File: src/rtl/div_reconstruct_mac_pkg.sv
`default_nettype none
// +--------------------------------------------------------------------------+
// | Module   : div_recon_pkg                                                  |
// | Desc     : Shared types and sizing for the dividend reconstruction MAC.   |
// | Revision : 1.0                                                           |
// +--------------------------------------------------------------------------+
package div_recon_pkg;

    typedef enum logic [1:0] {
        IDLE = 2'd0,
        RUN  = 2'd1,
        DONE = 2'd2
    } state_t;

    localparam int N_DEF = 4;

    function automatic int cnt_width(input int n);
        return (n > 1) ? $clog2(n) : 1;
    endfunction

    localparam int CNT_W = cnt_width(N_DEF);

endpackage
`default_nettype wire

File: src/rtl/div_reconstruct_mac_if.sv
`default_nettype none
// +--------------------------------------------------------------------------+
// | Module   : div_reconstruct_mac_if                                         |
// | Desc     : Start/busy/done operand and result bundle for the MAC.         |
// | Revision : 1.0                                                           |
// +--------------------------------------------------------------------------+
interface div_reconstruct_mac_if
    import div_recon_pkg::*;
#(
    parameter int N = N_DEF
);
    logic             start;
    logic [N-1:0]     quotient;
    logic [N-1:0]     divisor;
    logic [N-1:0]     remainder;
    logic             busy;
    logic             done;
    logic [2*N-1:0]   result;

`ifdef DIV_RECON_CHECK_EN
    logic             err;

    modport master (
        output start, quotient, divisor, remainder,
        input  busy, done, result, err
    );
    modport slave (
        input  start, quotient, divisor, remainder,
        output busy, done, result, err
    );
`else
    modport master (
        output start, quotient, divisor, remainder,
        input  busy, done, result
    );
    modport slave (
        input  start, quotient, divisor, remainder,
        output busy, done, result
    );
`endif

endinterface
`default_nettype wire

File: src/rtl/div_reconstruct_mac.sv
`default_nettype none
// +--------------------------------------------------------------------------+
// | Module   : div_reconstruct_mac                                            |
// | Desc     : Sequential shift-add rebuild of quotient*divisor + remainder.  |
// |            Optional err output enabled by `DIV_RECON_CHECK_EN.            |
// | Revision : 1.0                                                           |
// +--------------------------------------------------------------------------+
module div_reconstruct_mac
    import div_recon_pkg::*;
#(
    parameter int N = N_DEF
) (
    input  wire logic           clk,
    input  wire logic           rst,
    div_reconstruct_mac_if.slave bus
);

    localparam int OW = 2 * N;
    localparam int CW = (N == N_DEF) ? CNT_W : cnt_width(N);
    localparam logic [CW-1:0] c_last = CW'(N - 1);

    state_t          r_state;
    state_t          w_next;
    logic [N-1:0]    r_q;
    logic [N-1:0]    r_d;
    logic [OW-1:0]   r_acc;
    logic [CW-1:0]   r_cnt;
    logic [OW-1:0]   r_result;
    logic            r_done;
    logic [OW-1:0]   w_addend;

    assign w_addend = {{N{1'b0}}, r_d} << r_cnt;

    always_ff @(posedge clk) begin
        if (rst) begin
            r_state <= IDLE;
        end else begin
            r_state <= w_next;
        end
    end

    always_comb begin
        w_next = r_state;
        case (r_state)
            IDLE:    if (bus.start) w_next = RUN;
            RUN:     if (r_cnt == c_last) w_next = DONE;
            DONE:    w_next = IDLE;
            default: w_next = IDLE;
        endcase
    end

    always_ff @(posedge clk) begin
        if (rst) begin
            r_q      <= '0;
            r_d      <= '0;
            r_acc    <= '0;
            r_cnt    <= '0;
            r_result <= '0;
            r_done   <= 1'b0;
        end else begin
            r_done <= 1'b0;
            case (r_state)
                IDLE: begin
                    if (bus.start) begin
                        r_q   <= bus.quotient;
                        r_d   <= bus.divisor;
                        r_acc <= {{N{1'b0}}, bus.remainder};
                        r_cnt <= '0;
                    end
                end
                RUN: begin
                    if (r_q[r_cnt]) r_acc <= r_acc + w_addend;
                    r_cnt <= r_cnt + 1'b1;
                end
                DONE: begin
                    r_result <= r_acc;
                    r_done   <= 1'b1;
                end
                default: ;
            endcase
        end
    end

    assign bus.busy   = (r_state != IDLE);
    assign bus.done   = r_done;
    assign bus.result = r_result;

`ifdef DIV_RECON_CHECK_EN
    logic [N-1:0] r_r;
    logic         r_err;

    // Sanity flag on the captured operands: a valid division leaves r < d.
    always_ff @(posedge clk) begin
        if (rst) begin
            r_r   <= '0;
            r_err <= 1'b0;
        end else if (r_state == IDLE && bus.start) begin
            r_r <= bus.remainder;
        end else if (r_state == DONE) begin
            r_err <= (r_r >= r_d) || (r_d == '0);
        end
    end

    assign bus.err = r_err;
`endif

endmodule
`default_nettype wire

File: src/flat_wrapper.sv
// flat-port wrapper written by rule: the top's interface ports become plain ports
module div_reconstruct_mac_flat import div_recon_pkg::*;
#(
    parameter int N = N_DEF
)
  (clk, rst, bus_start, bus_quotient, bus_divisor, bus_remainder, bus_busy, bus_done, bus_result);
  div_reconstruct_mac_if #(.N(N)) bus_i ();
  input  wire logic clk;
  input  wire logic rst;
  input wire logic [$bits(bus_i.start)-1:0] bus_start;
  input wire logic [$bits(bus_i.quotient)-1:0] bus_quotient;
  input wire logic [$bits(bus_i.divisor)-1:0] bus_divisor;
  input wire logic [$bits(bus_i.remainder)-1:0] bus_remainder;
  output wire logic [$bits(bus_i.busy)-1:0] bus_busy;
  output wire logic [$bits(bus_i.done)-1:0] bus_done;
  output wire logic [$bits(bus_i.result)-1:0] bus_result;
  assign bus_i.start = bus_start;
  assign bus_i.quotient = bus_quotient;
  assign bus_i.divisor = bus_divisor;
  assign bus_i.remainder = bus_remainder;
  assign bus_busy = bus_i.busy;
  assign bus_done = bus_i.done;
  assign bus_result = bus_i.result;
  div_reconstruct_mac #(.N(N)) u_core (.clk(clk), .rst(rst), .bus(bus_i));
endmodule
File: config.mk
export PLATFORM = ihp-sg13g2
export DESIGN_NAME = div_reconstruct_mac_flat
export DESIGN_NICKNAME = d
export VERILOG_FILES = /design/src/rtl/div_reconstruct_mac_pkg.sv /design/src/rtl/div_reconstruct_mac_if.sv /design/src/rtl/div_reconstruct_mac.sv /design/src/flat_wrapper.sv
export SDC_FILE = /design/constraint.sdc
export NUM_CORES = 1
export LEC_CHECK = 0
export BUFFER_PORTS_ARGS = -buffer_cell sg13g2_buf_4
export CORE_ASPECT_RATIO = 1.1
export CORE_MARGIN = 24
export CORE_UTILIZATION = 35
export DETAILED_ROUTE_END_ITERATION = 16
export SLEW_MARGIN = 15
export SYNTH_ARGS = -nofsm -noshare
export SYNTH_HDL_FRONTEND = slang
export SYNTH_SLANG_ARGS = --single-unit
File: constraint.sdc
create_clock -name clk -period 3.8 [get_ports clk]
set_input_delay 0.95 -clock clk [delete_from_list [all_inputs] [get_ports clk]]
set_output_delay 0.95 -clock clk [all_outputs]
set_load 0.005 [all_outputs]
==> After elaboration in Yosys (flattened, before gate mapping) <==
Cells that the tools add are included.
{ "op_classes": {"n_mux": 11, "shifts": 1, "n_addsub": 2, "order_cmp": 1, "eq_ne": 6, "n_reduce_logical": 7} }
{ "op_table": {"columns": ["operator", "n"], "rows": [
  ["8-bit two-way mux", 2],
  ["8-bit one-hot mux with 2 select lines", 1],
  ["8-bit adder", 1],
  ["2-bit one-hot mux with 2 select lines", 2],
  ["4-bit by 2-bit << shifter with 8-bit output", 1],
  ["2-bit two-way mux", 3],
  ["2-bit AND reduction", 3],
  ["2-bit equality test (second input constant)", 2],
  ["2-bit by 1-bit != test with 1-bit output (second input constant)", 2],
  ["2-bit nonzero test", 2],
  ["2-bit by 3-bit less-than comparator with 1-bit output (second input constant)", 1],
  ["3-bit AND reduction", 1],
  ["2-bit by 1-bit adder with 2-bit output (second input constant)", 1],
  ["1-bit binary-select mux with 2-bit select", 1],
  ["2-bit by 1-bit equality test with 1-bit output (second input constant)", 1],
  ["2-bit zero test", 1],
  ["1-bit two-way mux", 2],
  ["2-bit != test (second input constant)", 1]
]} }
{ "word_totals": {"inputBits": 15, "out_inout_bits": 10, "word_cells": 35, "register_bits": 29} }

==> Logic depth before layout (Yosys ltp) <==
Gate-level depths: netlist of run 1.
{ "logic_depth": {"ltp_word": 4, "depth_mapped": 9} }

==> Least setup slack after synthesis of run 1 <==
No wires, ideal clock.
{ "synth_timing": {"kind": "input -> register", "start": "in bus_start", "end": "reg u_core.r_acc[2]", "arrival_ns": 1.452, "n_path_buf": 0, "t_required_ns": 3.676, "path_slack_ns": 2.224, "stages": 5, "cell_sequence": "nand2_1 nand2_1 o21ai_1 a221oi_1 nor2_1"} }
{ "synth_via": {"elab_chain_len": 2} }
{ "synth_rtl": {"columns": ["element", "line_no", "rtl"], "rows": [
  ["start: declaration", "flat_wrapper.sv:10", "input wire logic [$bits(bus_i.start)-1:0] bus_start;"],
  ["2-bit != test (no line)", null, null],
  ["3-bit AND reduction (no line)", null, null],
  ["end signal: assignment", "div_reconstruct_mac.sv:67", "r_acc <= {{N{1'b0}}, bus.remainder};"],
  ["end signal: assignment", "div_reconstruct_mac.sv:72", "if (r_q[r_cnt]) r_acc <= r_acc + w_addend;"],
  ["end: declaration", "div_reconstruct_mac.sv:26", "logic [OW-1:0] r_acc;"]
]} }
Every way passes these cells.
A chain may end at the register's enable or synchronous reset.

==> Worst setup path after layout of run 1 <==
{ "layout_timing": {"start": "reg u_core.r_cnt[1]", "end": "reg u_core.r_acc[7]"} }
{ "layout_via": {"elab_chain_len": 4, "word_cells_on_any_way": 8} }
{ "layout_rtl": {"columns": ["element", "line_no", "rtl"], "rows": [
  ["start: declaration", "div_reconstruct_mac.sv:27", "logic [CW-1:0] r_cnt;"],
  ["start signal: assignment", "div_reconstruct_mac.sv:73", "r_cnt <= r_cnt + 1'b1;"],
  ["4-bit by 2-bit << shifter with 8-bit output or 1-bit binary-select mux with 2-bit select (tied branches)", "div_reconstruct_mac.sv:32, div_reconstruct_mac.sv:72", null],
  ["8-bit adder or 1-bit two-way mux (tied branches)", "div_reconstruct_mac.sv:72", null],
  ["8-bit two-way mux or 2-bit by 1-bit != test with 1-bit output (tied branches)", null, null],
  ["8-bit one-hot mux with 2 select lines or 3-bit AND reduction (tied branches)", null, null]
]} }
Several ways; a longest one is shown, not always the timed one. The select of a mux whose other input is x is not followed.

==> impl_metrics.toml, run 1 <==
[floorplanning]
die_w_um = 142
num_io_pins = 25
taps = 0
start_util_pct = 37.1
std_cell_rows = 26
die_y_um = 152
core-area_um2 = 9250
dieArea_um2 = 21600

[global_routing]
grt_max_degree = 9
grt_antenna_before_repair = 0
grt_pass1_vias = 1831
track_usage_pct = 4.33
grt_pass1_wl_um = 10500
overflow = 0

[detailed_routing]
dr.pass1.iters = 4
via_per_inst = 5.72
num_vias = 1778
drt-metal2-wl_um = 3490
drc_errors = 0
wl_per_cell_um = 20.5
ant_nets = 0
metal3_length_um = 2840
routed_wl_um = 6360
wl_metal4_um = 40
dr.first_iter.drc_count = 80
routed.top_layer = "Metal4"

[power]
switching_share_pct = 17.9
switchingPower_mw = 0.117
intPower_mw = 0.537
ir_worst_vdd_mv = 1.44
power_leakage_nw = 335
p_comb_share_pct = 8.8
power.density_nw_per_um2 = 159
seq_power_share_pct = 65.6
power_frac_clock_pct = 25.6

[hold_path]
min_path_type = "reg2reg"

[clock_network]
clkTransAtPathRegs_ps = 40
cts-resized-gates = 0
insertion_delay_ps = 220
clock-sinks = 29
hold_buffers = 0
cts-buffers-inserted = 9
cts_root_buf = "buf_4"
cts_tree = "built"
clockBufferDepth = 2
cts_max_level = 3
post-cts-setup-buffers = 0

[timing]
fmax_mhz = 564
fin_crit_sh_pct = 46.6
setup_viol_count_final = 0
fin_hold_ws_ps = 300
rsz0062_at_grt = "no"
min_period_ps = 1770
finalHoldViolations = 0
slew_violations = 0
relSlewSlack_pct = 87.8
setup_tns_ps = 0
tightestPinTransition_ps = 306
finClkSkew_ps = 8.34
fin_ws_ps = 2030
drv_fanout = 0

[run_status]
status = "complete, no violations"

[cells_and_area]
nets = 325
antenna_cells = 0
synthToLayoutAreaGrowth_pct = 19.8
finalNonFillerCells = 311
fin_util_pct = 44.4
drive_gt1_share_pct = 12.2

[critical_path]
worstPathRequired_ps = 3890
start_kind = "flop"
crit_chain = "buf_1 -> mux4_1 -> inv_2 -> a22oi_1 -> nand3_1 -> and4_1 -> or3_1 -> a221oi_1"
cp_max_fo = 8
cp_slowest_stage_delay_ps = 270
critPathKind = "reg2reg"
worst-path-buf-inv = 2
crit_arrival_ps = 1860
cp_slowest_cell = "dfrbpq_1"
crit_family = "simple AND/OR/NAND/NOR gates"
worst_setup_path_end_kind = "flop"

[placement]
pre_cts_ws_ps = 2070
io_buffers = 24
placedCellCount = 299
dpl.hpwl_um = 5010
gp_congestion = 0.458

[synthesis]
syn_area_per_cell_um2 = 14.0
synth_cell_types = 32
yosysSeqAreaShare_pct = 41.4
syn_area_um2 = 3430
yosys_warnings = 1
synth-seq-cells = 29
synth_cells = 245

[job]
max_cap_viol_count = 0
[cells in the mapped netlist]
library cell,n,area share [%]
tiehi,1,0.21
mux2_2,1,0.58
dfrbpq_1,29,41
inv_1,8,1.3
xnor2_1,2,0.85
o21ai_1,18,4.8
mux2_1,1,0.53
nor2b_2,1,0.37
nor3_2,1,0.48
or3_1,1,0.37
buf_1,11,2.3
nand2b_1,8,2.1
a21o_1,3,1.1
and2_1,7,1.9
nand4_1,3,0.95
nand3_1,15,4.0
nand3b_1,1,0.37
nor2_1,23,4.9
nor4_1,1,0.32
a221oi_1,6,2.5
and4_1,2,0.85
nor2b_1,4,1.1
inv_2,1,0.21
nor3_1,6,1.6
or2_1,3,0.79
mux4_1,2,2.2
and3_1,3,1.1
nand2_2,1,0.32
buf_8,2,1.4
a22oi_1,8,2.5
a21oi_1,27,7.1
nand2_1,45,9.5
[cells in the final DEF (no fill, tap or decap), drive strengths merged]
cell and n:
tiehi 29, mux2 2, nand3b 1, o21ai 18, or3 1, a21oi 27
mux4 2, nand3 15, nand4 3, a221oi 6, and3 3, dfrbpq 29
nor2 23, nor2b 5, inv 12, nand2b 8, a22oi 8, and2 7
and4 2, nor3 7, nor4 1, nand2 46, buf 48, a21o 3
xnor2 2, or2 3
[power groups by stage]
stage	Clock (mW)	Combinational [mW]	Sequential, mW
floorplan	0	0.0395	0.432
global placement	0	0.0562	0.434
detailed placement	0	0.0569	0.434
CTS	0.174	0.0571	0.429
global route	0.192	0.0644	0.430
finish	0.168	0.0575	0.429
[kinds of logic (layout without fill, tap and decap cells)]
logic type / Yosys count / count (layout) / share of synthesized area, %
simple gates: 125 / 125 / 30.9
compound gates: 62 / 62 / 18.1
flops: 29 / 29 / 41.4
buf+inv: 22 / 60 / 5.19
mux: 4 / 4 / 3.33
xor+xnor: 2 / 2 / 0.847
other cells: 1 / 29 / 0.212
[worst min-delay path, cell delays in order (launching register included)]
cell and delay (ps):
dfrbpq_1 180, nand2_1 40, a21oi_1 50
[sequential cells by signal, indices dropped and copies added, names as in the netlist]
signal / count
u_core.bus.result: 8
u_core.r_acc: 8
u_core.r_d: 4
u_core.r_q: 4
u_core.r_cnt: 2
u_core.r_state: 2
u_core.bus.done: 1
[layer usage]
layer,global-route usage (%),vias to the layer above
Metal5,0,-
Metal2,10.7,786
Metal1,-,977
Metal3,6.94,15
Metal4,0,0
[cell type report]
| class | instances | area, um2 |
|---|---|---|
| tie cells | 29 | 210 |
| clock buffers | 9 | 131 |
| clock inverters | 3 | 16.3 |
| fillers | 594 | 5140 |
| inverters | 9 | 50.8 |
| multi-input cells | 193 | 1820 |
| flip-flops and latches | 29 | 1420 |
| repair buffers | 39 | 457 |
[through the flow]
stage,total power [mW],area (um2)
2_1_floorplan,0.472,3630
3_3_place_gp,0.490,3960
3_5_place_dp,0.491,3960
4_1_cts,0.660,4110
5_1_grt,0.686,4110
6_report,0.655,4110
[worst paths after layout]
| check | startpoint | endpoint | slack (ps) | depth (start not counted) |
|---|---|---|---|---|
| worst max-delay path | u_core.r_cnt[1]$_SDFFE_PP0P_ | u_core.r_acc[7]$_SDFFE_PP0P_ | 2030 | 8 |
| worst max register to register | u_core.r_cnt[1]$_SDFFE_PP0P_ | u_core.r_acc[7]$_SDFFE_PP0P_ | 2030 | 8 |
| worst min-delay path | u_core.bus.result[6]$_SDFFE_PP0P_ | u_core.bus.result[6]$_SDFFE_PP0P_ | 300 | 2 |
| worst min register to register | u_core.bus.result[6]$_SDFFE_PP0P_ | u_core.bus.result[6]$_SDFFE_PP0P_ | 300 | 2 |
Power figures use the tool's default switching activity.
==> inputs of run 2 (changes only) <==
Clock period 3.8 ns to 1.8 ns, I/O delays scaled along.
==> impl_metrics.toml, run 2 (synthesis gave the netlist of run 1 again) <==
[timing]
fin_crit_sh_pct = 88.8
rsz0062_at_grt = "no"
tightestPinTransition_ps = 323
relSlewSlack_pct = 87.1
setup_tns_ps = 0
drv_fanout = 0
finClkSkew_ps = 9.40
fmax_mhz = 626
finalHoldViolations = 0
slew_violations = 0
min_period_ps = 1600
setup_viol_count_final = 0

[power]
switching_share_pct = 17.5
power_frac_clock_pct = 25.2
power.density_nw_per_um2 = 333
seq_power_share_pct = 66.1
p_comb_share_pct = 8.7
intPower_mw = 1.13
ir_worst_vdd_mv = 2.65
finalPower_mw = 1.38
power_leakage_nw = 332
switchingPower_mw = 0.241

[cells_and_area]
synthToLayoutAreaGrowth_pct = 20.3
layout_common_cells = "nand2_1, buf_4, dfrbpq_1, tiehi, a21oi_1"
nFillCells = 603
nets = 327
ff_latch_area_um2 = 1420
drive_gt1_share_pct = 12.5
layout_commonest_cell = "nand2_1"
fin_util_pct = 44.6
multi_input_area_um2 = 1820
antenna_cells = 0

[floorplanning]
taps = 0
dieArea_um2 = 21600
start_util_pct = 37.1
die_w_um = 142
core-area_um2 = 9250
std_cell_rows = 26
num_io_pins = 25
die_y_um = 152

[global_routing]
grt_max_degree = 9
overflow = 0
grt_antenna_before_repair = 0
track_usage_pct = 4.30
grt_pass1_wl_um = 10500
grt_pass1_vias = 1830

[placement]
dpl.hpwl_um = 5060
gp_congestion = 0.455
io_buffers = 24

[detailed_routing]
num_vias = 1822
routed_wl_um = 6480
dr.first_iter.drc_count = 79
ant_nets = 0
wl_metal4_um = 175
wl_per_cell_um = 20.7
drc_errors = 0
dr.pass1.iters = 4
via_per_inst = 5.82
drt-metal2-wl_um = 3430
metal3_length_um = 2880

[clock_network]
cts-buffers-inserted = 9
hold_buffers = 0
clock-sinks = 29
insertion_delay_ps = 220
cts-resized-gates = 0
clockBufferDepth = 2
cts_max_level = 3
clkTransAtPathRegs_ps = 40
cts_tree = "built"
post-cts-setup-buffers = 0
cts_root_buf = "buf_4"

[critical_path]
critPathLaunch = "u_core.r_cnt[0]$_SDFFE_PP0P_"
cp_slowest_cell = "dfrbpq_1"
start_kind = "flop"
crit_family = "compound AO/OA/AOI/OAI gates"
cp_slowest_stage_delay_ps = 290
critPathKind = "reg2reg"
cp_max_fo = 8
crit_chain = "mux2_2 -> a22oi_1 -> o21ai_1 -> nand2_2 -> and4_1 -> or3_1 -> a221oi_1"
worst-path-buf-inv = 0
crit_arrival_ps = 1680
worstPathRequired_ps = 1880
r2r-start = "u_core.r_cnt[0]$_SDFFE_PP0P_"
worst_setup_path_end_kind = "flop"

[job]
max_cap_viol_count = 0

[hold_path]
min_path_type = "reg2reg"
min_from = "u_core.bus.result[7]$_SDFFE_PP0P_"

[run_status]
status = "complete, no violations"
[run 2: cell count changes in the layout (fill, tap and decap cells not counted), sizes merged]
cell,before,now
buf,48,50
[run 2: tightest hold or removal path, cell delays in order, from the launching register on]
cell      delay [ps]
dfrbpq_1         180
nand2_1           40
a21oi_1           50
[run 2: final cells by class]
cell class,instances,area share (%)
clock inverter,3,0.396
inverter,9,1.23
clock buffer,9,3.17
timing repair buffer,41,11.5
sequential,29,34.4
tie,29,5.10
multi-input combinational,193,44.2
[run 2: power by group through the flow]
| stage | registers (mW) | clock network [mW] | logic, mW |
|---|---|---|---|
| after global placement | 0.918 | 0 | 0.117 |
| after CTS | 0.909 | 0.361 | 0.119 |
| after floorplan | 0.912 | 0 | 0.0835 |
| after detailed placement | 0.918 | 0 | 0.118 |
| final | 0.909 | 0.347 | 0.119 |
| after global routing | 0.911 | 0.392 | 0.133 |
[run 2: stage by stage]
| step | area [um2] | hold WS, ps | instances | setup WS, ps |
|---|---|---|---|---|
| 2_1_floorplan | 3630 | 277 | 273 | 448 |
| 3_3_place_gp | 3980 | 288 | 301 | 288 |
| 3_5_place_dp | 3980 | 292 | 301 | 226 |
| 4_1_cts | 4130 | 305 | 313 | 210 |
| 5_1_grt | 4130 | 322 | 313 | 69.0 |
| 6_report | 4130 | 300 | 313 | 202 |
[run 2: worst paths after layout]
check | endpoint | slack, ps | cells past startpoint
worst max-delay path | u_core.r_acc[7]$_SDFFE_PP0P_ | 200 | 7
worst min-delay path | u_core.bus.result[7]$_SDFFE_PP0P_ | 300 | 2
worst max register to register | u_core.r_acc[7]$_SDFFE_PP0P_ | 200 | 7
worst min register to register | u_core.bus.result[7]$_SDFFE_PP0P_ | 300 | 2
[run 2: routing by layer]
| layer | share of wire (%) | vias to the layer above | track usage (%) |
|---|---|---|---|
| Metal5 | 0 | - | 0 |
| Metal4 | 2.7 | 0 | 0 |
| Metal3 | 44 | 31 | 7.42 |
| Metal2 | 53 | 809 | 9.98 |
| Metal1 | - | 982 | - |
==> inputs of run 3 (changes only) <==
Clock period 1.8 ns to 2 ns, I/O delays scaled along.
==> impl_metrics.toml, run 3 (synthesis gave the netlist of run 1 again) <==
[cells_and_area]
final_area_um2 = 4110
nets = 325
fin_util_pct = 44.5
layout_commonest_cell = "nand2_1"
layout_common_cells = "nand2_1, buf_4, dfrbpq_1, tiehi, a21oi_1"
drive_gt1_share_pct = 12.5
finalNonFillerCells = 311
synthToLayoutAreaGrowth_pct = 19.9
antenna_cells = 0

[timing]
finalHoldViolations = 0
slew_violations = 0
setup_tns_ps = 0
min_period_ps = 1730
finClkSkew_ps = 4.27
fin_hold_ws_ps = 299
tightestPinTransition_ps = 360
drv_fanout = 0
fin_crit_sh_pct = 86.5
relSlewSlack_pct = 85.6
rsz0062_at_grt = "no"
fmax_mhz = 578
setup_viol_count_final = 0
fin_ws_ps = 269

[clock_network]
cts_max_level = 3
clkTransAtPathRegs_ps = 40
cts_root_buf = "buf_4"
insertion_delay_ps = 220
hold_buffers = 0
clockBufferDepth = 2
post-cts-setup-buffers = 0
cts-resized-gates = 0
cts-buffers-inserted = 9
cts_tree = "built"
clock-sinks = 29

[critical_path]
crit_path_frequent_cell = "a221oi_1"
critPathKind = "reg2reg"
start_kind = "flop"
cp_slowest_stage_delay_ps = 290
r2r-start = "u_core.r_cnt[0]$_SDFFE_PP0P_"
cp_max_fo = 8
rr_worst_depth = 8
cp_slowest_cell = "dfrbpq_1"
worst-r2r-setup-slack_ps = 270
r2r-end = "u_core.r_acc[7]$_SDFFE_PP0P_"
crit_chain = "buf_2 -> or2_1 -> a221oi_1 -> nor3_2 -> nand3_1 -> and4_1 -> or3_1 -> a221oi_1"
worstPathRequired_ps = 2080
worst_setup_path_end_kind = "flop"
crit_arrival_ps = 1810

[placement]
placed_area_um2 = 3960
pre_cts_ws_ps = 319
io_buffers = 24
dpl.hpwl_um = 5190
gp_congestion = 0.450
placedCellCount = 299

[global_routing]
grt_max_degree = 9
gr-usage-metal2_pct = 10.7
use_metal4_pct = 0
use_metal3_pct = 6.97
grt.busiest_layer = "Metal2"
grt_pass1_wl_um = 10700
grt_pass1_vias = 1870
track_usage_pct = 4.32
grt_antenna_before_repair = 0
overflow = 0

[detailed_routing]
ant_nets = 0
dr.first_iter.drc_count = 129
via_per_inst = 5.84
routed_wl_um = 6500
dr.pass1.iters = 4
num_vias = 1817
drc_errors = 0
wl_per_cell_um = 20.9

[floorplanning]
start_util_pct = 37.1
taps = 0
dieArea_um2 = 21600
die_y_um = 152
core-area_um2 = 9250
std_cell_rows = 26
die_w_um = 142
num_io_pins = 25

[run_status]
status = "complete, no violations"

[job]
max_cap_viol_count = 0

[hold_path]
hold_end = "u_core.r_q[0]$_SDFFE_PP0P_"
holdPathStages = 2
min_from = "u_core.r_q[0]$_SDFFE_PP0P_"
min_path_type = "reg2reg"

[power]
power_leakage_nw = 332
finalPower_mw = 1.23
power.density_nw_per_um2 = 300
ir_worst_vdd_mv = 5.29
-- run 3: changes by cell type in the layout (fill, tap and decap cells not counted), sizes merged --
cell	before	now
buf	50	48
-- run 3: report_power, final --
part	total (mW)	internal (mW)	switching, mW
Combinational	0.108	0.0477	0.0598
Sequential	0.818	0.804	0.0137
Clock	0.306	0.168	0.138
-- run 3: worst max-delay path by stage --
stage | from | end | cells after the start
6_report | u_core.r_cnt[0]$_SDFFE_PP0P_ | u_core.r_acc[7]$_SDFFE_PP0P_ | 8
5_1_grt | u_core.r_cnt[0]$_SDFFE_PP0P_ | u_core.r_acc[7]$_SDFFE_PP0P_ | 8
4_1_cts | u_core.r_cnt[0]$_SDFFE_PP0P_ | u_core.r_acc[7]$_SDFFE_PP0P_ | 8
3_5_place_dp | u_core.r_cnt[0]$_SDFFE_PP0P_ | u_core.r_acc[7]$_SDFFE_PP0P_ | 8
3_3_place_gp | u_core.r_cnt[0]$_SDFFE_PP0P_ | u_core.r_acc[7]$_SDFFE_PP0P_ | 8
2_1_floorplan | u_core.r_d[0]$_SDFFE_PP0P_ | u_core.r_acc[7]$_SDFFE_PP0P_ | 7
-- run 3: layout make-up --
class,instances,area [um2]
Fill cell,601,5130
Multi-Input combinational cell,193,1820
Sequential cell,29,1420
Timing Repair Buffer,39,459
Tie cell,29,210
Clock buffer,9,131
Inverter,9,50.8
Clock inverter,3,16.3
-- run 3: routing by layer --
metal / up-vias / routed length, um
Metal5: - / 0
Metal4: 0 / 238
Metal3: 35 / 2880
Metal2: 803 / 3380
Metal1: 979 / -
-- run 3: worst max-delay path, delay by kind of cell (launching register included) --
| kind | cells | cell delay, ps |
|---|---|---|
| AO/OA/AOI/OAI | 2 | 220 |
| AND/OR/NAND/NOR | 5 | 920 |
| flip-flops | 1 | 290 |
| buffers and inverters | 1 | 170 |
